<file path="src/rtl/cmd_frame_pkg.sv">
// Shared definitions for the command framer: opcodes, command encoding,
// frame/response lengths, FSM state encoding and the frame byte selector.
package cmd_frame_pkg;

  typedef enum logic [1:0] {
    CT_RF_WR   = 2'd0,
    CT_RF_RD   = 2'd1,
    CT_ALU_OP  = 2'd2,
    CT_ALU_NOP = 2'd3
  } cmd_type_e;

  localparam logic [7:0] OP_RF_WR   = 8'hAA;
  localparam logic [7:0] OP_RF_RD   = 8'hBB;
  localparam logic [7:0] OP_ALU_OP  = 8'hCC;
  localparam logic [7:0] OP_ALU_NOP = 8'hDD;

  localparam logic [2:0] FLEN_RF_WR   = 3'd3;
  localparam logic [2:0] FLEN_RF_RD   = 3'd2;
  localparam logic [2:0] FLEN_ALU_OP  = 3'd4;
  localparam logic [2:0] FLEN_ALU_NOP = 3'd2;

  localparam logic [1:0] RLEN_RF_WR   = 2'd0;
  localparam logic [1:0] RLEN_RF_RD   = 2'd1;
  localparam logic [1:0] RLEN_ALU_OP  = 2'd2;
  localparam logic [1:0] RLEN_ALU_NOP = 2'd2;

  localparam logic [2:0] ST_IDLE     = 3'd0;
  localparam logic [2:0] ST_SEND     = 3'd1;
  localparam logic [2:0] ST_ACK_H    = 3'd2;
  localparam logic [2:0] ST_ACK_L    = 3'd3;
  localparam logic [2:0] ST_WAIT_RSP = 3'd4;
  localparam logic [2:0] ST_DONE     = 3'd5;

  typedef struct packed {
    cmd_type_e  typ;
    logic [3:0] addr;
    logic [7:0] data;
    logic [7:0] opa;
    logic [7:0] opb;
    logic [3:0] fun;
  } cmd_t;

  function automatic logic [2:0] frame_len(input cmd_type_e t);
    case (t)
      CT_RF_WR:  return FLEN_RF_WR;
      CT_RF_RD:  return FLEN_RF_RD;
      CT_ALU_OP: return FLEN_ALU_OP;
      default:   return FLEN_ALU_NOP;
    endcase
  endfunction

  function automatic logic [1:0] rsp_len(input cmd_type_e t);
    case (t)
      CT_RF_WR:  return RLEN_RF_WR;
      CT_RF_RD:  return RLEN_RF_RD;
      CT_ALU_OP: return RLEN_ALU_OP;
      default:   return RLEN_ALU_NOP;
    endcase
  endfunction

  function automatic logic [7:0] frame_byte(input cmd_t c, input logic [1:0] idx);
    case (c.typ)
      CT_RF_WR:
        case (idx)
          2'd0:    return OP_RF_WR;
          2'd1:    return {4'h0, c.addr};
          default: return c.data;
        endcase
      CT_RF_RD:  return (idx == 2'd0) ? OP_RF_RD : {4'h0, c.addr};
      CT_ALU_OP:
        case (idx)
          2'd0:    return OP_ALU_OP;
          2'd1:    return c.opa;
          2'd2:    return c.opb;
          default: return {4'h0, c.fun};
        endcase
      default:   return (idx == 2'd0) ? OP_ALU_NOP : {4'h0, c.fun};
    endcase
  endfunction

endpackage

</file>
<file path="src/rtl/rsp_timeout_cnt.sv">
// Response timer: counts enabled cycles up to TIMEOUT_CYC and then flags expiry
// until cleared.
module rsp_timeout_cnt #(
  parameter int unsigned TIMEOUT_CYC = 4096
) (
  input  logic CLK,
  input  logic RST,
  input  logic i_clear,
  input  logic i_enable,
  output logic o_expire
);

  localparam int unsigned CW = $clog2(TIMEOUT_CYC + 1);

  logic [CW-1:0] r_cnt;

  assign o_expire = (r_cnt == CW'(TIMEOUT_CYC));

  // Saturates at expiry so the flag stays up until the owner clears it.
  always_ff @(posedge CLK or negedge RST) begin
    if (!RST)                       r_cnt <= '0;
    else if (i_clear)               r_cnt <= '0;
    else if (i_enable && !o_expire) r_cnt <= r_cnt + CW'(1);
  end

endmodule

</file>
<file path="src/rtl/cmd_frame_tx.sv">
// Command framer: serialises RF/ALU commands to a UART TX byte stream and
// collects the response bytes. Optional response timeout under RSP_TIMEOUT_EN.
module cmd_frame_tx
  import cmd_frame_pkg::*;
#(
  parameter int unsigned TIMEOUT_CYC = 4096
) (
  input  logic        CLK,
  input  logic        RST,
  input  logic        CMD_VLD,
  output logic        CMD_RDY,
  input  logic [1:0]  CMD_TYPE,
  input  logic [3:0]  CMD_ADDR,
  input  logic [7:0]  CMD_DATA,
  input  logic [7:0]  CMD_OPA,
  input  logic [7:0]  CMD_OPB,
  input  logic [3:0]  CMD_FUN,
  output logic [7:0]  TX_P_DATA,
  output logic        TX_D_VLD,
  input  logic        TX_BUSY,
  input  logic [7:0]  RX_P_DATA,
  input  logic        RX_D_VLD,
  output logic [15:0] RSP_DATA,
  output logic        RSP_VLD,
  output logic        RSP_ERR,
  output logic        BUSY
);

  if (TIMEOUT_CYC < 1) begin : g_bad_cfg
    $error("TIMEOUT_CYC must be at least 1");
  end

  logic [2:0]  r_state;
  cmd_t        r_cmd;
  logic [1:0]  r_idx;
  logic [1:0]  r_rx_cnt;
  logic [7:0]  r_tx_data;
  logic [15:0] r_rsp_data;

  cmd_t w_cmd_in;
  logic w_in_wait;
  logic w_rx_take;
  logic w_rx_last;
  logic w_tmo;

  assign w_cmd_in = '{typ: cmd_type_e'(CMD_TYPE), addr: CMD_ADDR, data: CMD_DATA,
                      opa: CMD_OPA, opb: CMD_OPB, fun: CMD_FUN};
  assign w_in_wait = (r_state == ST_WAIT_RSP);
  assign w_rx_take = w_in_wait & RX_D_VLD;
  assign w_rx_last = w_rx_take & ((r_rx_cnt + 2'd1) == rsp_len(r_cmd.typ));

`ifdef RSP_TIMEOUT_EN
  logic w_tmo_clr;
  logic w_expire;

  // Restart on every received byte so the budget is per byte, not per response.
  assign w_tmo_clr = ~w_in_wait | RX_D_VLD;

  rsp_timeout_cnt #(.TIMEOUT_CYC(TIMEOUT_CYC)) u_tmo (
    .CLK      (CLK),
    .RST      (RST),
    .i_clear  (w_tmo_clr),
    .i_enable (w_in_wait),
    .o_expire (w_expire)
  );

  assign w_tmo = w_in_wait & w_expire & ~RX_D_VLD;
`else
  assign w_tmo = 1'b0;
`endif

  always_ff @(posedge CLK or negedge RST) begin
    if (!RST) begin
      r_state    <= ST_IDLE;
      r_cmd      <= '0;
      r_idx      <= '0;
      r_rx_cnt   <= '0;
      r_tx_data  <= '0;
      r_rsp_data <= '0;
    end else begin
      case (r_state)
        ST_IDLE:
          if (CMD_VLD) begin
            r_cmd      <= w_cmd_in;
            r_idx      <= '0;
            r_rx_cnt   <= '0;
            r_rsp_data <= '0;
            r_tx_data  <= frame_byte(w_cmd_in, 2'd0);
            r_state    <= ST_SEND;
          end
        ST_SEND:  if (!TX_BUSY) r_state <= ST_ACK_H;
        ST_ACK_H: if (TX_BUSY)  r_state <= ST_ACK_L;
        ST_ACK_L:
          if (!TX_BUSY) begin
            if ({1'b0, r_idx} < (frame_len(r_cmd.typ) - 3'd1)) begin
              r_idx     <= r_idx + 2'd1;
              r_tx_data <= frame_byte(r_cmd, r_idx + 2'd1);
              r_state   <= ST_SEND;
            end else begin
              r_state <= (rsp_len(r_cmd.typ) == 2'd0) ? ST_DONE : ST_WAIT_RSP;
            end
          end
        ST_WAIT_RSP:
          if (w_rx_take) begin
            if (r_rx_cnt == 2'd0) r_rsp_data[7:0]  <= RX_P_DATA;
            else                  r_rsp_data[15:8] <= RX_P_DATA;
            r_rx_cnt <= r_rx_cnt + 2'd1;
            if (w_rx_last) r_state <= ST_DONE;
          end else if (w_tmo) begin
            r_state <= ST_IDLE;
          end
        ST_DONE:  r_state <= ST_IDLE;
        default:  r_state <= ST_IDLE;
      endcase
    end
  end

  assign CMD_RDY   = (r_state == ST_IDLE);
  assign BUSY      = (r_state != ST_IDLE);
  assign TX_D_VLD  = (r_state == ST_SEND);
  assign TX_P_DATA = r_tx_data;
  assign RSP_DATA  = r_rsp_data;
  assign RSP_VLD   = (r_state == ST_DONE);
  assign RSP_ERR   = w_tmo;

endmodule

</file>
<file path="config.mk">
export PLATFORM = asap7
export DESIGN_NAME = cmd_frame_tx
export DESIGN_NICKNAME = d
export VERILOG_FILES = /design/src/rtl/cmd_frame_pkg.sv /design/src/rtl/rsp_timeout_cnt.sv /design/src/rtl/cmd_frame_tx.sv
export SDC_FILE = /design/constraint.sdc
export NUM_CORES = 1
export LEC_CHECK = 0
export BUFFER_PORTS_ARGS = -buffer_cell BUFx4_ASAP7_75t_R
export CORE_MARGIN = 1
export CORE_UTILIZATION = 45
export CORNER = TC
export DETAILED_ROUTE_END_ITERATION = 8
export PLACE_DENSITY = 0.66
export SLEW_MARGIN = 30
export SYNTH_ARGS = -nofsm -noshare
export SYNTH_HDL_FRONTEND = slang
export SYNTH_SLANG_ARGS = --single-unit
export TNS_END_PERCENT = 50
</file>
<file path="constraint.sdc">
# times in ps, capacitances in fF
create_clock -name CLK -period 350 [get_ports CLK]
set_input_delay 35 -clock CLK [delete_from_list [all_inputs] [get_ports CLK]]
set_output_delay 35 -clock CLK [all_outputs]
set_load 1 [all_outputs]
</file>
==> results.sh <==
export IMPL_hpwlAfterDp_um=808
export IMPL_synth_top_flop_cell="DFFASRHQNx1"
export IMPL_status="finished clean"
export IMPL_synth_area_top_cells="DFFASRHQNx1 (46%), AO21x1 (12%), NOR2x1 (7.6%), AND2x2 (4.1%), INVx1 (3.8%)"
export IMPL_utilization_pct=60.6
export IMPL_start_kind="register"
export IMPL_clk_latency_ps=62
export IMPL_r2r_slack_ps=42
export IMPL_tns_ps=0
export IMPL_yosysSeqAreaShare_pct=46.4
export IMPL_cap_viol_max_count=0
export IMPL_required_ps=394
export IMPL_syn_area_um2=53.1
export IMPL_vias_per_cell=6.35
export IMPL_worst_pin_slew_ps=172
export IMPL_syn2layout_area_growth_pct=29.7
export IMPL_initial_core_util_pct=46.7
export IMPL_ys_warn_count=1
export IMPL_overflow=0
export IMPL_critPathMaxFanout=34
export IMPL_syn_inst=390
export IMPL_drtPass1Iterations=4
export IMPL_rsz0062_at_grt="no"
export IMPL_post_route_min_period_ps=308
export IMPL_setup_viol=0
export IMPL_drt_iter0_drc=101
export IMPL_worstPathArrival_ps=352
export IMPL_grt_pass1_vias=3776
export IMPL_avgSynthCellArea_um2=0.136
export IMPL_routed_wirelength_mm=1.09
export IMPL_io_buffers=74
export IMPL_die_h_um=12.9
export IMPL_die_area_um2=166
export IMPL_power_leakage_nw=51.4
export IMPL_vias=4072
export IMPL_h_tree_depth=3
export IMPL_cts_buffers=9
export IMPL_max_slew_margin_rel_pct=46.3
export IMPL_period_share_pct=88.0
export IMPL_ir_drop_uv=6180
export IMPL_cts_root_buf="BUFx4"
export IMPL_crit_chain="AND4x1, BUFx6f, NOR2x1, NOR2x2, OA21x2"
export IMPL_finClkSkew_ps=3.73
export IMPL_placed_cells=591
export IMPL_maxSlewViolCount=0
export IMPL_clockBufferDepth=2
export IMPL_track_usage_pct=8.31
export IMPL_die_w_um=12.9
export IMPL_grt_start_max_net_pins=66
export IMPL_num_antenna_cells=0
export IMPL_clk_pin_slew_worst_paths_ps=21
export IMPL_clock_sinks=65
export IMPL_n_fill_cell=638
export IMPL_slowest_delay_ps=96
export IMPL_cts_tree="done"
export IMPL_ios=76
export IMPL_final_cell_mix="BUFx4 (83), AO21x1 (70), DFFASRHQNx1 (65), TIEHIx1 (65)"
export IMPL_synth_largest_area_cell="DFFASRHQNx1"
export IMPL_drc=0
export IMPL_rr_worst_depth=5
export IMPL_synth_top_area_share_pct=46.4
export IMPL_endpoint_kind="register"
export IMPL_post_cts_setup_buffers=0
export IMPL_path_class="reg -> reg"
export IMPL_hold_viol=0
export IMPL_timing_fmax_mhz=3250
export IMPL_wl_per_cell_um=1.71
export IMPL_hold_class="in -> async"
export IMPL_antenna_left=0
export IMPL_powerDensity_nw_per_um2=16200
export IMPL_nets=606
export IMPL_rows=39
export IMPL_design_core_area_um2=114
export IMPL_stdcell_count=641
export IMPL_final_common_cell="BUFx4"
export IMPL_routabilityCongestion=0.584
export IMPL_drive_gt1_share_pct=34.1
export IMPL_synth_cell_types=34
export IMPL_slowest_stage="DFFASRHQNx1"
export IMPL_synth_seq_cells=65
export IMPL_synthArstFlopShare_pct=100
export IMPL_grt_pass1_wl_mm=1.76
[worst max-delay path, delay by kind of cell (launching register included)]
kind / cells / cell delay, ps
compound gates: 1 / 30
buf+inv: 1 / 34
flops: 1 / 96
simple gates: 3 / 123
[power by group]
part / total, W / internal (W) / leakage, nW / switching (W)
registers: 0.000383 / 0.000305 / 10.6 / 0.0000778
logic: 0.000572 / 0.000291 / 38.6 / 0.000282
clock network: 0.000163 / 0.0000885 / 2.21 / 0.0000746
total: 0.00112 / 0.000684 / 51.4 / 0.000434
[synthesized netlist by cell type (all sizes together) (5+ instances only)]
library cell and count:
OAI22 5, OA21 12, AND3 20, BUF 26
AO21 72, DFFASRHQN 65, AND4 8, NAND2 11
AND2 25, OR3 12, INV 48, NOR2 47
OA211 7
[per-layer routing]
layer	global-route usage [%]	routed length [um]	vias to the layer above
M5	3.47	50	0
M4	2.83	111	54
M2	20.3	443	2159
M3	14.7	488	276
M7	0	0	-
M6	0	0	0
M1	-	-	1583
[path summary, 6_finish.rpt]
| kind | from | to |
|---|---|---|
| min in group CLK | RX_P_DATA[0] | RSP_DATA[0] |
| max in group asynchronous | RST | RSP_DATA[3] |
| min reg2reg | TX_P_DATA[5] | TX_P_DATA[5] |
| min | RST | r_cmd[22] |
| max reg2reg | r_state[2] | TX_P_DATA[7] |
| max | r_state[2] | TX_P_DATA[7] |
[sequential cells by signal (all words and copies together), names as in the netlist]
signal     count
r_rx_cnt       2
r_idx          2
TX_P_DATA      8
r_state        3
r_cmd         34
RSP_DATA      16
[final cells by class]
class                   instances  area (um2)  share of cell area, %
clock buffers                  14        1.68                   2.43
clock inverters                 1      0.0729                  0.106
inverters                      48        2.13                   3.09
multi-input cells             249        24.0                   34.8
flip-flops and latches         65        24.6                   35.8
well taps                      78        2.27                   3.30
tie cells                      66        2.89                   4.19
repair buffers                120        11.2                   16.3
[repair_timing]
action / CTS / global route
hold buffers: 32 / 3
resized for setup: 0 / 0
endpoints found under the setup margin: 0 / 0
endpoints found under the hold margin: 32 / 3
[stage by stage]
step | cell area [um2] | setup WS (ps) | hold WS [ps] | power, W
after detailed placement | 64.6 | 42.8 | 58.0 | 0.000952
after global routing | 68.9 | 31.6 | 11.1 | 0.00116
after global placement | 64.6 | 47.1 | 57.4 | 0.000947
final | 68.9 | 42.0 | 11.7 | 0.00112
after floorplan | 55.9 | 81.2 | 13.8 | 0.000852
after CTS | 68.7 | 43.1 | 1.33 | 0.00112
[cells by family after synthesis]
family	count (synthesis)	share of synthesized area (%)
simple gates	134	22.7
compound gates	114	22.2
buf+inv	74	8.29
flops	65	46.4
other cells	2	0.165
xor+xnor	1	0.302
No activity file was read; power rests on OpenSTA's default activity.
